`src/rtl/multicycle_control_unit_pkg.sv`:
```
`default_nettype none
// +-------------------------------------------------------------------+
// | cu_pkg : shared encodings for the multi-cycle control unit        |
// | Rev 1.0                                                           |
// +-------------------------------------------------------------------+
package cu_pkg;

    localparam logic [6:0] OP_R    = 7'b0110011;
    localparam logic [6:0] OP_I    = 7'b0010011;
    localparam logic [6:0] OP_LW   = 7'b0000011;
    localparam logic [6:0] OP_SW   = 7'b0100011;
    localparam logic [6:0] OP_JALR = 7'b1100111;
    localparam logic [6:0] OP_BR   = 7'b1100011;

    localparam logic [3:0] ALU_ADD = 4'b0010;
    localparam logic [3:0] ALU_SUB = 4'b0110;
    localparam logic [3:0] ALU_AND = 4'b0000;
    localparam logic [3:0] ALU_OR  = 4'b0001;
    localparam logic [3:0] ALU_SLT = 4'b0111;

    localparam logic [2:0] S_FETCH  = 3'd0;
    localparam logic [2:0] S_DECODE = 3'd1;
    localparam logic [2:0] S_EXEC   = 3'd2;
    localparam logic [2:0] S_MEM    = 3'd3;
    localparam logic [2:0] S_WB     = 3'd4;
    localparam logic [2:0] S_TRAP   = 3'd5;

    localparam logic [1:0] PC_PLUS4  = 2'b00;
    localparam logic [1:0] PC_BRANCH = 2'b01;
    localparam logic [1:0] PC_JALR   = 2'b10;
    localparam logic [1:0] PC_TRAP   = 2'b11;

    localparam logic [1:0] WB_ALU = 2'b00;
    localparam logic [1:0] WB_MEM = 2'b01;
    localparam logic [1:0] WB_PC4 = 2'b10;

    localparam logic [1:0] CAUSE_NONE    = 2'b00;
    localparam logic [1:0] CAUSE_IFAULT  = 2'b01;
    localparam logic [1:0] CAUSE_ILLEGAL = 2'b10;
    localparam logic [1:0] CAUSE_DFAULT  = 2'b11;

endpackage
`default_nettype wire

```
`src/rtl/multicycle_control_unit_if.sv`:
```
`default_nettype none
// +-------------------------------------------------------------------+
// | multicycle_control_unit_if : imem/dmem handshake + PMP fault      |
// | Rev 1.0                                                           |
// +-------------------------------------------------------------------+
interface multicycle_control_unit_if;
    logic imem_req;
    logic imem_ready;
    logic dmem_req;
    logic dmem_we;
    logic dmem_ready;
    logic pmp_fault;

    modport master (
        output imem_req, dmem_req, dmem_we,
        input  imem_ready, dmem_ready, pmp_fault
    );

    modport slave (
        input  imem_req, dmem_req, dmem_we,
        output imem_ready, dmem_ready, pmp_fault
    );
endinterface
`default_nettype wire

```
`src/rtl/multicycle_control_unit_alu_op_decoder.sv`:
```
`default_nettype none
// +-------------------------------------------------------------------+
// | alu_op_decoder : opcode/funct3/funct7 -> ALU control code         |
// | Rev 1.0                                                           |
// +-------------------------------------------------------------------+
module alu_op_decoder
    import cu_pkg::*;
(
    input  logic [6:0] opcode,
    input  logic [2:0] funct3,
    input  logic [6:0] funct7,
    output logic [3:0] alu_cc
);

    // Only funct7[5] distinguishes SUB from ADD in the supported subset.
    logic unused_funct7;
    assign unused_funct7 = ^{funct7[6], funct7[4:0]};

    always_comb begin
        alu_cc = ALU_ADD;
        if (opcode == OP_R) begin
            case (funct3)
                3'b000:  alu_cc = funct7[5] ? ALU_SUB : ALU_ADD;
                3'b111:  alu_cc = ALU_AND;
                3'b110:  alu_cc = ALU_OR;
                3'b010:  alu_cc = ALU_SLT;
                default: alu_cc = ALU_ADD;
            endcase
        end else if (opcode == OP_BR) begin
            alu_cc = ALU_SUB;
        end
    end

endmodule
`default_nettype wire

```
`src/rtl/multicycle_control_unit.sv`:
```
`default_nettype none
// +-------------------------------------------------------------------+
// | multicycle_control_unit : FETCH/DECODE/EXEC/MEM/WB/TRAP sequencer |
// | Optional BEQ/BNE support when CU_BRANCH_EN is defined. Rev 1.0    |
// +-------------------------------------------------------------------+
module multicycle_control_unit
    import cu_pkg::*;
#(
    parameter int MEM_TIMEOUT = 16,
    parameter int TMO_W       = (MEM_TIMEOUT > 0) ? $clog2(MEM_TIMEOUT + 1) : 1
) (
    input  logic                             clk,
    input  logic                             reset,
    input  logic [6:0]                       opcode,
    input  logic [2:0]                       funct3,
    input  logic [6:0]                       funct7,
    input  logic                             alu_zero,
    multicycle_control_unit_if.master        mem,
    output logic                             ir_write,
    output logic                             pc_write,
    output logic [1:0]                       pc_src,
    output logic                             reg_write,
    output logic                             alu_src,
    output logic [3:0]                       alu_cc,
    output logic [1:0]                       wb_sel,
    output logic                             trap,
    output logic [1:0]                       trap_cause,
    output logic [2:0]                       state_o
);

    localparam logic [TMO_W-1:0] TMO_LAST = TMO_W'((MEM_TIMEOUT > 0) ? MEM_TIMEOUT - 1 : 0);
    localparam logic [TMO_W-1:0] TMO_MAX  = TMO_W'(MEM_TIMEOUT);

    logic [2:0]       state, next_state;
    logic [1:0]       cause, next_cause;
    logic [TMO_W-1:0] wait_cnt;
    logic [3:0]       dec_cc;
    logic             legal, br_taken, tmo_hit, req_pending;

    alu_op_decoder u_alu_op_decoder (
        .opcode (opcode),
        .funct3 (funct3),
        .funct7 (funct7),
        .alu_cc (dec_cc)
    );

`ifdef CU_BRANCH_EN
    assign br_taken = (funct3 == 3'b000) ? alu_zero : !alu_zero;
`else
    logic unused_alu_zero;
    assign unused_alu_zero = alu_zero;
    assign br_taken        = 1'b0;
`endif

    always_comb begin
        case (opcode)
            OP_R, OP_I, OP_LW, OP_SW, OP_JALR: legal = 1'b1;
`ifdef CU_BRANCH_EN
            OP_BR:   legal = (funct3 == 3'b000) || (funct3 == 3'b001);
`endif
            default: legal = 1'b0;
        endcase
    end

    // Timeout fires on the last permitted wait cycle; a ready in that cycle still wins.
    assign tmo_hit     = (MEM_TIMEOUT != 0) && (wait_cnt == TMO_LAST);
    assign req_pending = ((state == S_FETCH) && !mem.imem_ready) ||
                         ((state == S_MEM)   && !mem.dmem_ready);

    always_ff @(posedge clk) begin
        if (reset) begin
            state    <= S_FETCH;
            cause    <= CAUSE_NONE;
            wait_cnt <= '0;
        end else begin
            state <= next_state;
            cause <= next_cause;
            if (next_state != state)
                wait_cnt <= '0;
            else if (req_pending && (wait_cnt != TMO_MAX))
                wait_cnt <= wait_cnt + 1'b1;
        end
    end

    always_comb begin
        next_state = state;
        next_cause = cause;
        case (state)
            S_FETCH: begin
                if (mem.pmp_fault || (!mem.imem_ready && tmo_hit)) begin
                    next_state = S_TRAP;
                    next_cause = CAUSE_IFAULT;
                end else if (mem.imem_ready) begin
                    next_state = S_DECODE;
                end
            end
            S_DECODE: begin
                if (legal) begin
                    next_state = S_EXEC;
                end else begin
                    next_state = S_TRAP;
                    next_cause = CAUSE_ILLEGAL;
                end
            end
            S_EXEC: begin
                case (opcode)
                    OP_LW, OP_SW: next_state = S_MEM;
                    OP_BR:        next_state = S_FETCH;
                    default:      next_state = S_WB;
                endcase
            end
            S_MEM: begin
                if (mem.pmp_fault || (!mem.dmem_ready && tmo_hit)) begin
                    next_state = S_TRAP;
                    next_cause = CAUSE_DFAULT;
                end else if (mem.dmem_ready) begin
                    next_state = (opcode == OP_SW) ? S_FETCH : S_WB;
                end
            end
            default: next_state = S_FETCH;
        endcase
    end

    always_comb begin
        mem.imem_req = (state == S_FETCH);
        mem.dmem_req = 1'b0;
        mem.dmem_we  = 1'b0;
        ir_write     = 1'b0;
        pc_write     = 1'b0;
        pc_src       = PC_PLUS4;
        reg_write    = 1'b0;
        alu_src      = 1'b0;
        alu_cc       = ALU_ADD;
        wb_sel       = WB_ALU;
        trap         = 1'b0;
        if (!reset) begin
            case (state)
                S_FETCH: begin
                    if (mem.imem_ready && !mem.pmp_fault) begin
                        ir_write = 1'b1;
                        pc_write = 1'b1;
                    end
                end
                S_EXEC: begin
                    alu_src = (opcode != OP_R);
                    alu_cc  = dec_cc;
                    if (opcode == OP_JALR) begin
                        pc_write = 1'b1;
                        pc_src   = PC_JALR;
                    end else if ((opcode == OP_BR) && br_taken) begin
                        pc_write = 1'b1;
                        pc_src   = PC_BRANCH;
                    end
                end
                S_MEM: begin
                    mem.dmem_req = 1'b1;
                    mem.dmem_we  = (opcode == OP_SW);
                end
                S_WB: begin
                    reg_write = 1'b1;
                    if (opcode == OP_LW)
                        wb_sel = WB_MEM;
                    else if (opcode == OP_JALR)
                        wb_sel = WB_PC4;
                end
                S_TRAP: begin
                    trap     = 1'b1;
                    pc_write = 1'b1;
                    pc_src   = PC_TRAP;
                end
                default: ;
            endcase
        end
    end

    assign trap_cause = cause;
    assign state_o    = state;

endmodule
`default_nettype wire

```
`src/flat_wrapper.sv`:
```
// flat-port wrapper written by rule: the top's interface ports become plain ports
module multicycle_control_unit_flat import cu_pkg::*;
#(
    parameter int MEM_TIMEOUT = 16,
    parameter int TMO_W       = (MEM_TIMEOUT > 0) ? $clog2(MEM_TIMEOUT + 1) : 1
)
  (clk, reset, opcode, funct3, funct7, alu_zero, ir_write, pc_write, pc_src, reg_write, alu_src, alu_cc, wb_sel, trap, trap_cause, state_o, mem_imem_req, mem_dmem_req, mem_dmem_we, mem_imem_ready, mem_dmem_ready, mem_pmp_fault);
  multicycle_control_unit_if mem_i ();
  input  logic clk;
  input  logic reset;
  input  logic [6:0] opcode;
  input  logic [2:0] funct3;
  input  logic [6:0] funct7;
  input  logic alu_zero;
  output logic ir_write;
  output logic pc_write;
  output logic [1:0] pc_src;
  output logic reg_write;
  output logic alu_src;
  output logic [3:0] alu_cc;
  output logic [1:0] wb_sel;
  output logic trap;
  output logic [1:0] trap_cause;
  output logic [2:0] state_o;
  output wire logic [$bits(mem_i.imem_req)-1:0] mem_imem_req;
  output wire logic [$bits(mem_i.dmem_req)-1:0] mem_dmem_req;
  output wire logic [$bits(mem_i.dmem_we)-1:0] mem_dmem_we;
  input wire logic [$bits(mem_i.imem_ready)-1:0] mem_imem_ready;
  input wire logic [$bits(mem_i.dmem_ready)-1:0] mem_dmem_ready;
  input wire logic [$bits(mem_i.pmp_fault)-1:0] mem_pmp_fault;
  assign mem_imem_req = mem_i.imem_req;
  assign mem_dmem_req = mem_i.dmem_req;
  assign mem_dmem_we = mem_i.dmem_we;
  assign mem_i.imem_ready = mem_imem_ready;
  assign mem_i.dmem_ready = mem_dmem_ready;
  assign mem_i.pmp_fault = mem_pmp_fault;
  multicycle_control_unit #(.MEM_TIMEOUT(MEM_TIMEOUT), .TMO_W(TMO_W)) u_core (.clk(clk), .reset(reset), .opcode(opcode), .funct3(funct3), .funct7(funct7), .alu_zero(alu_zero), .mem(mem_i), .ir_write(ir_write), .pc_write(pc_write), .pc_src(pc_src), .reg_write(reg_write), .alu_src(alu_src), .alu_cc(alu_cc), .wb_sel(wb_sel), .trap(trap), .trap_cause(trap_cause), .state_o(state_o));
endmodule
```
`config.mk`:
```
export PLATFORM = ihp-sg13g2
export DESIGN_NAME = multicycle_control_unit_flat
export DESIGN_NICKNAME = d
export VERILOG_FILES = /design/src/rtl/multicycle_control_unit_pkg.sv /design/src/rtl/multicycle_control_unit_if.sv /design/src/rtl/multicycle_control_unit_alu_op_decoder.sv /design/src/rtl/multicycle_control_unit.sv /design/src/flat_wrapper.sv
export SDC_FILE = /design/constraint.sdc
export NUM_CORES = 1
export LEC_CHECK = 0
export ABC_CLOCK_PERIOD_IN_PS = 3450
export BUFFER_PORTS_ARGS = -buffer_cell sg13g2_buf_2
export CAP_MARGIN = 5
export CORE_AREA = 22 22 85 88
export DETAILED_ROUTE_END_ITERATION = 6
export DIE_AREA = 0 0 107 110
export GPL_TIMING_DRIVEN = 0
export PLACE_DENSITY = 0.7
export REMOVE_ABC_BUFFERS = 1
export SKIP_CTS_REPAIR_TIMING = 1
export SLEW_MARGIN = 20
export SYNTH_ARGS = -nofsm -noshare
export SYNTH_HDL_FRONTEND = slang
export SYNTH_SLANG_ARGS = --single-unit
export TNS_END_PERCENT = 100
```
`constraint.sdc`:
```
create_clock -name clk -period 3.45 [get_ports clk]
set_clock_uncertainty 0.05 [all_clocks]
set_input_delay 0.1725 -clock clk [delete_from_list [all_inputs] [get_ports clk]]
set_output_delay 0.1725 -clock clk [all_outputs]
set_load 0.005 [all_outputs]
```
`ihp-sg13g2_excerpts/config.mk`:
```
# Some lines of ihp-sg13g2/config.mk
# The design's config.mk overrides what is set with ?=.
export DONT_USE_CELLS += \
sg13g2_lgcp_1 \
sg13g2_sighold \
sg13g2_slgcp_1 \
sg13g2_dfrbp_2
export IO_PLACER_V ?= Metal2
export IO_PLACER_H ?= Metal3
export CORE_MARGIN ?= 17.5
export PLACE_DENSITY ?= 0.65
export MIN_ROUTING_LAYER    ?= Metal2
export MAX_ROUTING_LAYER    ?= Metal5
```
`ihp-sg13g2_excerpts/tech.lef`:
```
# Some lines of ihp-sg13g2/lef/sg13g2_tech.lef
LAYER Metal2
  TYPE ROUTING ;
  DIRECTION VERTICAL ;
  PITCH 0.48 ;
  WIDTH 0.20 ;
END Metal2
LAYER Metal3
  TYPE ROUTING ;
  DIRECTION HORIZONTAL ;
  PITCH 0.42 ;
  WIDTH 0.20 ;
END Metal3
LAYER Metal4
  TYPE ROUTING ;
  DIRECTION VERTICAL ;
  PITCH 0.48 ;
  WIDTH 0.20 ;
END Metal4
LAYER Metal5
  TYPE ROUTING ;
  DIRECTION HORIZONTAL ;
  PITCH 0.42 ;
  WIDTH 0.20 ;
END Metal5
# Some lines of ihp-sg13g2/lef/sg13g2_stdcell.lef
SITE CoreSite
  CLASS CORE ;
  SIZE 0.48 BY 3.78 ;
END CoreSite
```
`ihp-sg13g2_excerpts/setRC.tcl`:
```
# Some lines of ihp-sg13g2/setRC.tcl
# kohm/um and pF/um, for estimates until the routed wires are extracted.
set_layer_rc -layer Metal2 -resistance 2.53519E-03 -capacitance 1.69121E-04
set_layer_rc -layer Metal3 -resistance 1.54329E-03 -capacitance 1.82832E-04
set_layer_rc -layer Metal4 -resistance 6.31424E-04 -capacitance 1.66454E-04
set_layer_rc -layer Metal5 -resistance 6.84051E-04 -capacitance 8.57431E-05
set_wire_rc -signal -resistance 2.07259E-03 -capacitance 1.73072E-04
set_wire_rc -clock -resistance 2.48603E-03 -capacitance 1.44812E-04
```
`ihp-sg13g2_excerpts/cells.lib`:
```
/* Parts of the Liberty data used for synthesis and timing (excerpt, values as in the source). It
   holds, for a selection of cell families, the type with the most total area after synthesis of the
   first run. Some cells of the worst setup path after synthesis of the first run are included. Some
   of that path's arcs have their delay table, in full. Everything else is left out. */
/* ihp-sg13g2/lib/sg13g2_stdcell_typ_1p20V_25C.lib */
library (sg13g2_stdcell_typ_1p20V_25C) {
  delay_model : table_lookup;
  capacitive_load_unit (1,pf);
  leakage_power_unit : "1pW";
  time_unit : "1ns";
  voltage_unit : "1V";
  nom_temperature : 25;
  nom_voltage : 1.2;
  operating_conditions (sg13g2_stdcell_typ_1p20V_25C) {
    process : 1;
    temperature : 25;
    voltage : 1.2;
  }
  lu_table_template (TIMING_DELAY_7x7ds1) {
    variable_1 : input_net_transition;
    variable_2 : total_output_net_capacitance;
  }
  cell (sg13g2_a21oi_1) {
    area : 9.072;
    cell_leakage_power : 114.477;
    pin (Y) {
      direction : "output";
      function : "!((A1*A2)+B1)";
      max_capacitance : 0.3;
    }
    pin (A1) {
      direction : "input";
      capacitance : 0.00301392;
      rise_capacitance : 0.00298592;
      fall_capacitance : 0.00304192;
    }
    pin (A2) {
      direction : "input";
      capacitance : 0.00304949;
      rise_capacitance : 0.00309582;
      fall_capacitance : 0.00300316;
    }
    pin (B1) {
      direction : "input";
      capacitance : 0.00287829;
      rise_capacitance : 0.0029488;
      fall_capacitance : 0.00280779;
    }
  }
  cell (sg13g2_dfrbpq_1) {
    area : 48.9888;
    cell_leakage_power : 510.516;
    pin (Q) {
      direction : "output";
      function : "IQ";
      max_capacitance : 0.3;
      timing () {
        related_pin : "CLK";
        timing_sense : non_unate;
        timing_type : rising_edge;
        cell_rise (TIMING_DELAY_7x7ds1) {
          index_1 ("0.0186, 0.0966, 0.174, 0.3294, 0.6408, 1.263, 2.5074");
          index_2 ("0.001, 0.0234, 0.039, 0.0648, 0.108, 0.18, 0.3");
          values ( \
            "0.156312, 0.221556, 0.264872, 0.336742, 0.456284, 0.655461, 0.98727", \
            "0.193883, 0.259702, 0.303134, 0.374646, 0.494267, 0.693571, 1.02603", \
            "0.219552, 0.28525, 0.328671, 0.400172, 0.519756, 0.718981, 1.05283", \
            "0.258003, 0.323679, 0.367198, 0.438686, 0.558207, 0.75734, 1.0894", \
            "0.313349, 0.378983, 0.422406, 0.494019, 0.613563, 0.812697, 1.14462", \
            "0.389671, 0.455303, 0.498808, 0.570266, 0.689911, 0.889149, 1.22102", \
            "0.492522, 0.55849, 0.601935, 0.673454, 0.793027, 0.992345, 1.32417" \
          );
        }
      }
    }
    pin (CLK) {
      direction : "input";
      capacitance : 0.00276968;
      rise_capacitance : 0.00296935;
      fall_capacitance : 0.00253673;
    }
    pin (D) {
      direction : "input";
      capacitance : 0.00141962;
      rise_capacitance : 0.00140953;
      fall_capacitance : 0.00142972;
    }
    pin (RESET_B) {
      direction : "input";
      capacitance : 0.00508666;
      rise_capacitance : 0.00509659;
      fall_capacitance : 0.00507838;
    }
    ff (IQ,IQN) {
      clear : "RESET_B'";
      clocked_on : "CLK";
      next_state : "D";
    }
  }
  cell (sg13g2_nand3b_1) {
    area : 12.7008;
    pin (Y) {
      direction : "output";
      function : "!(!A_N*B*C)";
      max_capacitance : 0.3;
      timing () {
        related_pin : "C";
        timing_sense : negative_unate;
        timing_type : combinational;
        cell_fall (TIMING_DELAY_7x7ds1) {
          index_1 ("0.0186, 0.0966, 0.174, 0.3294, 0.6408, 1.263, 2.5074");
          index_2 ("0.001, 0.0234, 0.039, 0.0648, 0.108, 0.18, 0.3");
          values ( \
            "0.0602347, 0.196311, 0.289526, 0.443685, 0.701302, 1.13078, 1.84671", \
            "0.0852217, 0.226951, 0.320666, 0.475036, 0.733121, 1.16292, 1.87931", \
            "0.10193, 0.253028, 0.347963, 0.502714, 0.761096, 1.19073, 1.90678", \
            "0.125252, 0.297875, 0.3982, 0.556315, 0.81563, 1.24579, 1.96327", \
            "0.156048, 0.372453, 0.48493, 0.655241, 0.923731, 1.35708, 2.07363", \
            "0.194118, 0.488339, 0.623842, 0.820704, 1.115, 1.57035, 2.29791", \
            "0.252543, 0.653643, 0.835225, 1.07949, 1.42691, 1.93549, 2.71271" \
          );
        }
      }
    }
    pin (A_N) {
      direction : "input";
      capacitance : 0.00222256;
      rise_capacitance : 0.00225252;
      fall_capacitance : 0.00219259;
    }
    pin (B) {
      direction : "input";
      capacitance : 0.00297309;
      rise_capacitance : 0.00307879;
      fall_capacitance : 0.00286738;
    }
    pin (C) {
      direction : "input";
      capacitance : 0.00298984;
      rise_capacitance : 0.00311115;
      fall_capacitance : 0.00286853;
    }
  }
  cell (sg13g2_nor2_1) {
    area : 7.2576;
    cell_leakage_power : 82.9235;
    pin (Y) {
      direction : "output";
      function : "!(A+B)";
      max_capacitance : 0.3;
    }
    pin (A) {
      direction : "input";
      capacitance : 0.00304068;
      rise_capacitance : 0.00301218;
      fall_capacitance : 0.00306918;
    }
    pin (B) {
      direction : "input";
      capacitance : 0.00291906;
      rise_capacitance : 0.00299277;
      fall_capacitance : 0.00284534;
    }
  }
  cell (sg13g2_o21ai_1) {
    area : 9.072;
    cell_leakage_power : 126.64;
    pin (Y) {
      direction : "output";
      function : "!((A1+A2)*B1)";
      max_capacitance : 0.3;
    }
    pin (A1) {
      direction : "input";
      capacitance : 0.00337155;
      rise_capacitance : 0.00346418;
      fall_capacitance : 0.00327892;
    }
    pin (A2) {
      direction : "input";
      capacitance : 0.0033406;
      rise_capacitance : 0.00352754;
      fall_capacitance : 0.00315366;
    }
    pin (B1) {
      direction : "input";
      capacitance : 0.00320963;
      rise_capacitance : 0.00329962;
      fall_capacitance : 0.00311964;
    }
  }
  cell (sg13g2_or3_1) {
    area : 12.7008;
    cell_leakage_power : 121.923;
    pin (X) {
      direction : "output";
      function : "(A+B+C)";
      max_capacitance : 0.3;
    }
    pin (A) {
      direction : "input";
      capacitance : 0.00259423;
      rise_capacitance : 0.00260481;
      fall_capacitance : 0.00258366;
    }
    pin (B) {
      direction : "input";
      capacitance : 0.00252763;
      rise_capacitance : 0.00256438;
      fall_capacitance : 0.00249088;
    }
    pin (C) {
      direction : "input";
      capacitance : 0.00240308;
      rise_capacitance : 0.00249939;
      fall_capacitance : 0.00230678;
    }
  }
}
```
The excerpt's cells in the synthesized netlist of the first run
{"cell": "dfrbpq_1", "n": 10, "area_um2": 489.9}
{"cell": "nor2_1", "n": 14, "area_um2": 101.6}
{"cell": "a21oi_1", "n": 10, "area_um2": 90.7}
{"cell": "o21ai_1", "n": 10, "area_um2": 90.7}
{"cell": "or3_1", "n": 6, "area_um2": 76.2}
{"cell": "nand3b_1", "n": 3, "area_um2": 38.1}
{"cell": "other types (25)", "n": 78, "area_um2": 763.8}
{"cell": "all cells", "n": 131, "area_um2": 1651.1}

Cell delays on the worst setup path before layout of the first run
No wires, ideal clock.
{"block": "synth_path_start", "path_kind": "register to register", "launch_clk_at_ns": 0.0000}
{"cell": "dfrbpq_1", "pins": "CLK to Q", "edges": "rise to rise", "input_slew_ns": 0.0000, "fanout": 4, "load_cap_pF": 0.0148, "cell_delay_ns": 0.1874}
{"cell": "nand3b_1", "pins": "C to Y", "edges": "rise to fall", "input_slew_ns": 0.0701, "fanout": 5, "load_cap_pF": 0.0139, "cell_delay_ns": 0.1574}
{"cell": "or3_1", "pins": "B to X", "edges": "fall to fall", "input_slew_ns": 0.1415, "fanout": 1, "load_cap_pF": 0.0030, "cell_delay_ns": 0.1750}
{"cell": "a221oi_1", "pins": "B2 to Y", "edges": "fall to rise", "input_slew_ns": 0.0355, "fanout": 3, "load_cap_pF": 0.0091, "cell_delay_ns": 0.1860}
{"cell": "a21o_2", "pins": "A2 to X", "edges": "rise to rise", "input_slew_ns": 0.1822, "fanout": 1, "load_cap_pF": 0.0062, "cell_delay_ns": 0.1608}
{"cell": "a21oi_2", "pins": "A2 to Y", "edges": "rise to fall", "input_slew_ns": 0.0346, "fanout": 1, "load_cap_pF": 0.0014, "cell_delay_ns": 0.0474}
{"block": "synth_path_end", "arrival_time_ns": 0.9140, "required_ns": 3.2782, "path_slack_ns": 2.3642}

==> flow_summary.ini, run 1 <==
[timing]
hold_violations = 0
setup_viol = 0
finalWorstSetupSlack_ps = 1910
tightestPinTransition_ps = 315.5
period_minus_slack_ps = 1540
finalCritPeriodShare = 0.4463
slew_headroom = 0.8742
slew_viol_final = 0
fanout_violations = 0
rsz0062_at_grt = no
max_freq_mhz = 649.4
finalSetupTns_ps = 0

[setup_path]
critPathCaptureType = primary output
startpoint = u_core.state_o[1]
crit_fanout = 8
rr_endpoint = u_core.trap_cause[0]
worstPathArrival_ps = 1320
rr_startpoint = u_core.state_o[0]
ff2ff_path_depth = 7
required_ps = 3230
crit_path_start_kind = flop
r2r_slack_ps = 2120
crit_type = flop to primary output

[global_routing]
grt_pass1_wl_um = 6091
grt_max_degree = 9
grt_pass1_vias = 1012
grt_overflow = 0
track_usage = 0.04619
antenna_found_initial = 0

[final_layout]
synthToLayoutAreaGrowth_pct = 22.97
finish.net_count = 203
fin_area_um2 = 2030
diodes = 0
drive_gt1_frac = 0.2247

[pwr]
p_switching_w = 0.00006328
power_frac_seq = 0.604
netSwitchingFraction = 0.2283
clkPwrFrac = 0.143
p_int_w = 0.0002138
combPwrFrac = 0.253
finalPower_w = 0.0002772
ir_worst_vdd_v = 0.0006666
cellLeakagePower_nw = 131.4
power_density_nw_per_um2 = 136.5

[drt]
post-route-drc-count = 0
drt-total-wl_um = 3841
drt-pass1-iter-count = 4
antenna_left = 0
via_per_inst = 5.522
wl_per_cell_um = 21.58
via_count = 983
metal3_length_um = 1516
top_layer = Metal4
drt-initial-drc-count = 36
metal2Wirelength_um = 2304
routed-wl-metal4_um = 20

[place]
place.gp.congestion = 0.5058
io_buffers = 35
placed_area_um2 = 2003
hpwl_um = 3270
place_ws_ps = 2103

[synthesis]
yosysTopAreaCell = dfrbpq_1
synth.area.top_cells = dfrbpq_1 30%, nor2_1 6.2%, nor3_1 6.0%
syn_avg_cell_area_um2 = 12.60
yosys_register_bits = 10
syn_area_um2 = 1651
synth_seq_area_share = 0.2967
synth.distinct_cells = 31
synth_flop_cell = dfrbpq_1
yosysWarnings = 1
yosysTopAreaCellShare = 0.2967
syn_inst = 131

[floorplanning]
start_util = 0.4086
ioPinCount = 44
die-area_um2 = 11770
fp-row-count = 17
die-width_um = 107
fp.coreArea_um2 = 4041
fp.dieH_um = 110
nWellTaps = 0

[clocking]
cts_tree = done
clock-sinks = 10
clkLatencyLatePin_ps = 160
htreeDepth = 1
clkTransAtPathRegs_ps = 50
cts_buffers = 3
clk_path_buf_depth = 2
root_buffer = buf_2

[worst_hold_path]
hold_class = input port to flop
whs_path_depth = 3
hold_path_end = u_core.trap_cause[1]
min_from = reset

[status]
status = complete, no violations

[run]
max_cap_violations = 0
-- power groups by stage --
| stage | combinational [W] | sequential, W | clock, W |
|---|---|---|---|
| 3_3_place_gp | 0.0000564 | 0.000178 | 0 |
| 6_report | 0.0000700 | 0.000168 | 0.0000396 |
| 3_5_place_dp | 0.0000693 | 0.000170 | 0 |
| 2_1_floorplan | 0.0000318 | 0.000175 | 0 |
| 4_1_cts | 0.0000697 | 0.000167 | 0.0000414 |
| 5_1_grt | 0.0000780 | 0.000168 | 0.0000451 |
-- cell usage in the layout (no fill, tap or decap), types with 6 or more instances in the layout --
cell and count:
a21oi_1 10, buf_1 7, buf_2 38, dfrbpq_1 10, inv_1 9, nand2_1 7
nand2b_1 6, nor2_1 14, nor3_1 11, o21ai_1 10, or3_1 6, tiehi 10
-- routing by layer --
metal   up-vias  GRT usage
Metal1      543          -
Metal2      436     0.1242
Metal4        0          0
Metal3        4    0.06688
Metal5        -          0
-- sequential cells by signal, summed over array words and instances (netlist names) --
signal and flops:
u_core.trap_cause 2, u_core.wait_cnt 5, u_core.state_o 3
-- per-stage QoR --
step	util	std cells	hold slack (ps)
after detailed placement	0.4957	175	233.7
after global routing	0.5025	178	156.0
final	0.5025	178	160.1
after CTS	0.5025	178	152.5
after global placement	0.4832	168	236.2
after floorplan	-	133	172.4
-- critical path, cell delays in order, from the launching register on --
cell and delay [ps]:
dfrbpq_1 210, buf_1 180, nand2b_1 190, nor3_1 190
and2_1 150, nand4_1 120, buf_2 110
-- logic make-up (layout without fill, tap and decap cells) --
group / after synthesis / after routing / synth area share
compound gates: 28 / 28 / 0.1747
xor+xnor: 4 / 4 / 0.03517
flops: 10 / 10 / 0.2967
buf+inv: 16 / 54 / 0.07912
simple gates: 71 / 71 / 0.4055
other cells: 2 / 11 / 0.008791
-- Yosys cell counts, types with 4 or more instances --
| cell | number |
|---|---|
| nor2_1 | 14 |
| nor3_1 | 11 |
| a21oi_1 | 10 |
| dfrbpq_1 | 10 |
| o21ai_1 | 10 |
| inv_1 | 9 |
| nand2_1 | 7 |
| nand2b_1 | 6 |
| or3_1 | 6 |
| and2_1 | 4 |
| buf_4 | 4 |
| nor2b_1 | 4 |
| or2_1 | 4 |
-- worst max-delay path by stage --
stage | to | depth (start not counted)
2_1_floorplan | u_core.trap_cause[0] | 5
3_3_place_gp | u_core.wait_cnt[4] | 6
3_5_place_dp | u_core.wait_cnt[3] | 6
4_1_cts | alu_cc[1] | 6
5_1_grt | alu_cc[0] | 7
6_report | alu_cc[1] | 6
-- layout make-up --
cell class | instances | area [um^2]
tie | 11 | 79.83
sequential | 10 | 489.9
fill | 257 | 2010
clock buffer | 3 | 27.22
inverter | 9 | 48.99
timing repair buffer | 42 | 368.3
multi-input combinational | 103 | 1016
Power figures use the tool's default switching activity.
==> run 2: changes to the inputs <==
- ABC_CLOCK_PERIOD_IN_PS: 3450 -> 1450
- clock period: 3.45 -> 1.45 ns (I/O delays scaled with it)
==> flow_summary.ini, run 2 (synthesis results as in run 1) <==
[clocking]
clock-sinks = 10
root_buffer = buf_2
clk_path_buf_depth = 2
htreeDepth = 1
clkLatencyLatePin_ps = 160
cts_tree = done
clkTransAtPathRegs_ps = 50
cts_buffers = 3

[drt]
drt-pass1-iter-count = 4
antenna_left = 0
via_count = 979
post-route-drc-count = 0
drt-initial-drc-count = 33
drt-total-wl_um = 3863
metal3_length_um = 1523
via_per_inst = 5.500
metal2Wirelength_um = 2319
routed-wl-metal4_um = 20
wl_per_cell_um = 21.70
top_layer = Metal4

[floorplanning]
fp-row-count = 17
fp.coreArea_um2 = 4041
fp.dieH_um = 110
die-area_um2 = 11770
nWellTaps = 0
start_util = 0.4086
die-width_um = 107
ioPinCount = 44

[pwr]
combPwrFrac = 0.255
cellLeakagePower_nw = 131.2
p_int_w = 0.0005100
power_density_nw_per_um2 = 324.1
p_switching_w = 0.0001520
ir_worst_vdd_v = 0.001585
finalPower_w = 0.0006621
netSwitchingFraction = 0.2296
clkPwrFrac = 0.143
power_frac_seq = 0.602

[worst_hold_path]
hold_class = input port to flop
whs_path_depth = 3

[place]
hpwl_um = 3270
place.gp.congestion = 0.5058
io_buffers = 35
place_ws_ps = 159.7

[timing]
rsz0062_at_grt = no
tightestPinTransition_ps = 313.8
whs_ps = 56.81
finalWorstSetupSlack_ps = 104.0
slew_headroom = 0.8748
slew_viol_final = 0
finalSetupTns_ps = 0
setup_viol = 0
fanout_violations = 0
max_freq_mhz = 743.0
period_minus_slack_ps = 1346
hold_violations = 0
finalCritPeriodShare = 0.9282

[final_layout]
top_register = u_core.wait_cnt
final_core_util = 0.5056
synthToLayoutAreaGrowth_pct = 23.74
layout_common_cells = 38 x buf_2, 14 x nor2_1
layout_commonest_cell = buf_2
finish.net_count = 203
diodes = 0
drive_gt1_frac = 0.2360
largest_reg_flops = 5

[setup_path]
crit_path_start_kind = flop
worstPathArrival_ps = 1330
critPathCaptureType = flop
crit_fanout = 6
slowest_stage = a221oi_1
ff2ff_path_depth = 7
required_ps = 1440
crit_type = flop to flop
cp_cell_sequence = buf_1 -> buf_1 -> nand2b_1 -> or3_1 -> a221oi_1 -> a21o_2 -> a21oi_2
cp_common_cell = buf_1
slowest_delay_ps = 240

[global_routing]
grt_pass1_vias = 1012
grt_max_degree = 9
grt_overflow = 0
grt_pass1_wl_um = 6091
track_usage = 0.04619
antenna_found_initial = 0

[run]
max_cap_violations = 0

[status]
status = complete, no violations
-- run 2: cell types whose count changed in the layout (fill, tap and decap cells not counted) --
cell	before	now
nand2b_2	0	1
nand2b_1	6	5
nor3_1	11	10
nor3_2	0	1
-- run 2: per-layer routing --
metal,GRT usage,vias up
Metal1,-,543
Metal2,0.1242,432
Metal3,0.06688,4
Metal4,0,0
Metal5,0,-
-- run 2: worst max-delay path: cells and delay by family (launching register included) --
family / cells / cell delay, ps
buf+inv: 2 / 300
simple gates: 2 / 230
flops: 1 / 180
compound gates: 3 / 470
-- run 2: path summary, 6_finish.rpt --
| kind | start | end | slack [ps] |
|---|---|---|---|
| worst min register to register | u_core.trap_cause[1] | u_core.trap_cause[1] | 250 |
| worst max register to register | u_core.state_o[0] | u_core.trap_cause[0] | 100 |
| worst min-delay path | reset | u_core.trap_cause[1] | 60 |
| worst max-delay path | u_core.state_o[0] | u_core.trap_cause[0] | 100 |
-- run 2: cell type report --
type | count | area [um^2]
clock buffer | 3 | 27.22
tie | 11 | 79.83
sequential | 10 | 489.9
fill | 254 | 1998
timing repair buffer | 42 | 368.3
multi-input combinational | 103 | 1029
inverter | 9 | 48.99
-- run 2: through the flow --
stage          std cells  cell area (um^2)
3_3_place_gp         168              1952
5_1_grt              178              2043
4_1_cts              178              2030
6_report             178              2043
3_5_place_dp         175              2003
2_1_floorplan        133              1635
-- run 2: power groups by stage --
stage / logic, W / registers [W] / clock network, W
global placement: 0.000134 / 0.000423 / 0
global route: 0.000188 / 0.000399 / 0.000107
CTS: 0.000166 / 0.000398 / 0.0000984
floorplan: 0.0000756 / 0.000417 / 0
finish: 0.000169 / 0.000399 / 0.0000948
detailed placement: 0.000165 / 0.000405 / 0
==> run 3: changes to the inputs <==
- ABC_CLOCK_PERIOD_IN_PS: 1450 -> 1120
- PLACE_DENSITY: 0.7 -> 0.73
- clock period: 1.45 -> 1.12 ns (I/O delays scaled with it)
==> flow_summary.ini, run 3 (synthesis results as in run 1) <==
[status]
status = complete, but fails checks
violations = setup timing

[global_routing]
grt_pass1_wl_um = 6163
antenna_found_initial = 0
grt_pass1_vias = 1051
grt_overflow = 0
grt_max_degree = 9
track_usage = 0.04726

[final_layout]
layout_common_cells = 38 x buf_2, 17 x buf_1, 11 x nor2_1
largest_reg_flops = 5
diodes = 0
synthToLayoutAreaGrowth_pct = 35.49
layout_commonest_cell = buf_2
top_register = u_core.wait_cnt
finish.net_count = 218
drive_gt1_frac = 0.3109

[worst_hold_path]
min_from = mem_imem_ready
hold_class = input port to flop
whs_path_depth = 3

[place]
place.gp.congestion = 0.5337
io_buffers = 35
hpwl_um = 3454

[timing]
period_minus_slack_ps = 1168
finalSetupTns_ps = -231.1
setup_viol = 7
fanout_violations = 0
tightestPinTransition_ps = 274.3
finalWorstSetupSlack_ps = -48.34
finalCritPeriodShare = 1.043
slew_viol_final = 0
hold_violations = 0
slew_headroom = 0.8906
max_freq_mhz = 855.9
rsz0062_at_grt = yes

[clocking]
clk_path_buf_depth = 2
clkTransAtPathRegs_ps = 70
cts_tree = done
cts_buffers = 3
htreeDepth = 1
clkLatencyLatePin_ps = 160
root_buffer = buf_2
clock-sinks = 10

[floorplanning]
die-width_um = 107
nWellTaps = 0
die-area_um2 = 11770
fp-row-count = 17
fp.dieH_um = 110
ioPinCount = 44
fp.coreArea_um2 = 4041
start_util = 0.4086

[drt]
antenna_left = 0
post-route-drc-count = 0
via_per_inst = 5.979
drt-pass1-iter-count = 4
drt-total-wl_um = 4497
via_count = 1154
drt-initial-drc-count = 84
wl_per_cell_um = 23.30

[setup_path]
crit_family = simple AND/OR/NAND/NOR gates
r2r_slack_ps = -40
required_ps = 1010
crit_path_start_kind = flop
worstPathArrival_ps = 1060
cp_cell_sequence = buf_8 -> nand2b_2 -> nor3_2 -> and2_1 -> nand3_1 -> nor2_1 -> buf_2
crit_type = flop to primary output
crit_fanout = 5
rr_startpoint = u_core.state_o[0]
crit_cells = 7
startpoint = u_core.state_o[2]
critPathBufInv = 2
critPathCaptureType = primary output
slowest_delay_ps = 200
slowest_stage = dfrbpq_2
ff2ff_path_depth = 6

[pwr]
cellLeakagePower_nw = 122.2
finalPower_w = 0.0008994
ir_worst_vdd_v = 0.006759
power_density_nw_per_um2 = 402.0

[run]
max_cap_violations = 0
## run 3: cell types whose count changed in the layout (fill, tap and decap cells not counted), moves of 3 or more
cell | before | now
nor2_2 | 0 | 3
nor2_1 | 14 | 11
dfrbpq_1 | 10 | 4
buf_1 | 7 | 17
buf_4 | 0 | 4
dfrbpq_2 | 0 | 6
## run 3: layout make-up
type | instances | area (um^2)
clock buffer | 3 | 27.22
tie | 11 | 79.83
multi-input combinational | 103 | 1058
inverter | 9 | 48.99
timing repair buffer | 57 | 522.5
fill | 244 | 1804
sequential | 10 | 500.8
## run 3: layer usage
metal | wire (um) | part of all wire | track usage | vias to the layer above
Metal5 | 0 | 0 | 0 | -
Metal4 | 234 | 0.052 | 0 | 0
Metal3 | 1931 | 0.43 | 0.07325 | 61
Metal2 | 2332 | 0.52 | 0.1209 | 520
Metal1 | - | - | - | 573
## run 3: worst paths after layout
path / to
setup reg to reg: u_core.trap_cause[0]
hold / removal: u_core.state_o[0]
hold reg to reg: u_core.trap_cause[1]
setup / recovery: alu_cc[0]
## run 3: stage by stage
stage / worst slack, ps / hold slack, ps / utilization / cell area (um^2) / std cells
finish: -48.34 / 149.8 / 0.5537 / 2237 / 193
global route: -132.0 / 148.8 / 0.5537 / 2237 / 193
CTS: -296.7 / 113.6 / 0.5025 / 2030 / 178
detailed placement: -190.2 / 227.3 / 0.4957 / 2003 / 175
global placement: -108.6 / 203.7 / 0.4832 / 1952 / 168
floorplan: 14.43 / 55.90 / - / 1635 / 133
## run 3: power by group
part           internal [W]  switching (W)
Sequential         0.000513     0.00000940
Combinational      0.000116       0.000130
Clock             0.0000535      0.0000775
## run 3: worst reg2reg max path: stages (launching register included)
cell      delay [ps]
dfrbpq_2         210
buf_4            110
nand2b_1          90
or3_1            140
a221oi_1         210
a21o_2           170
a21oi_2           50
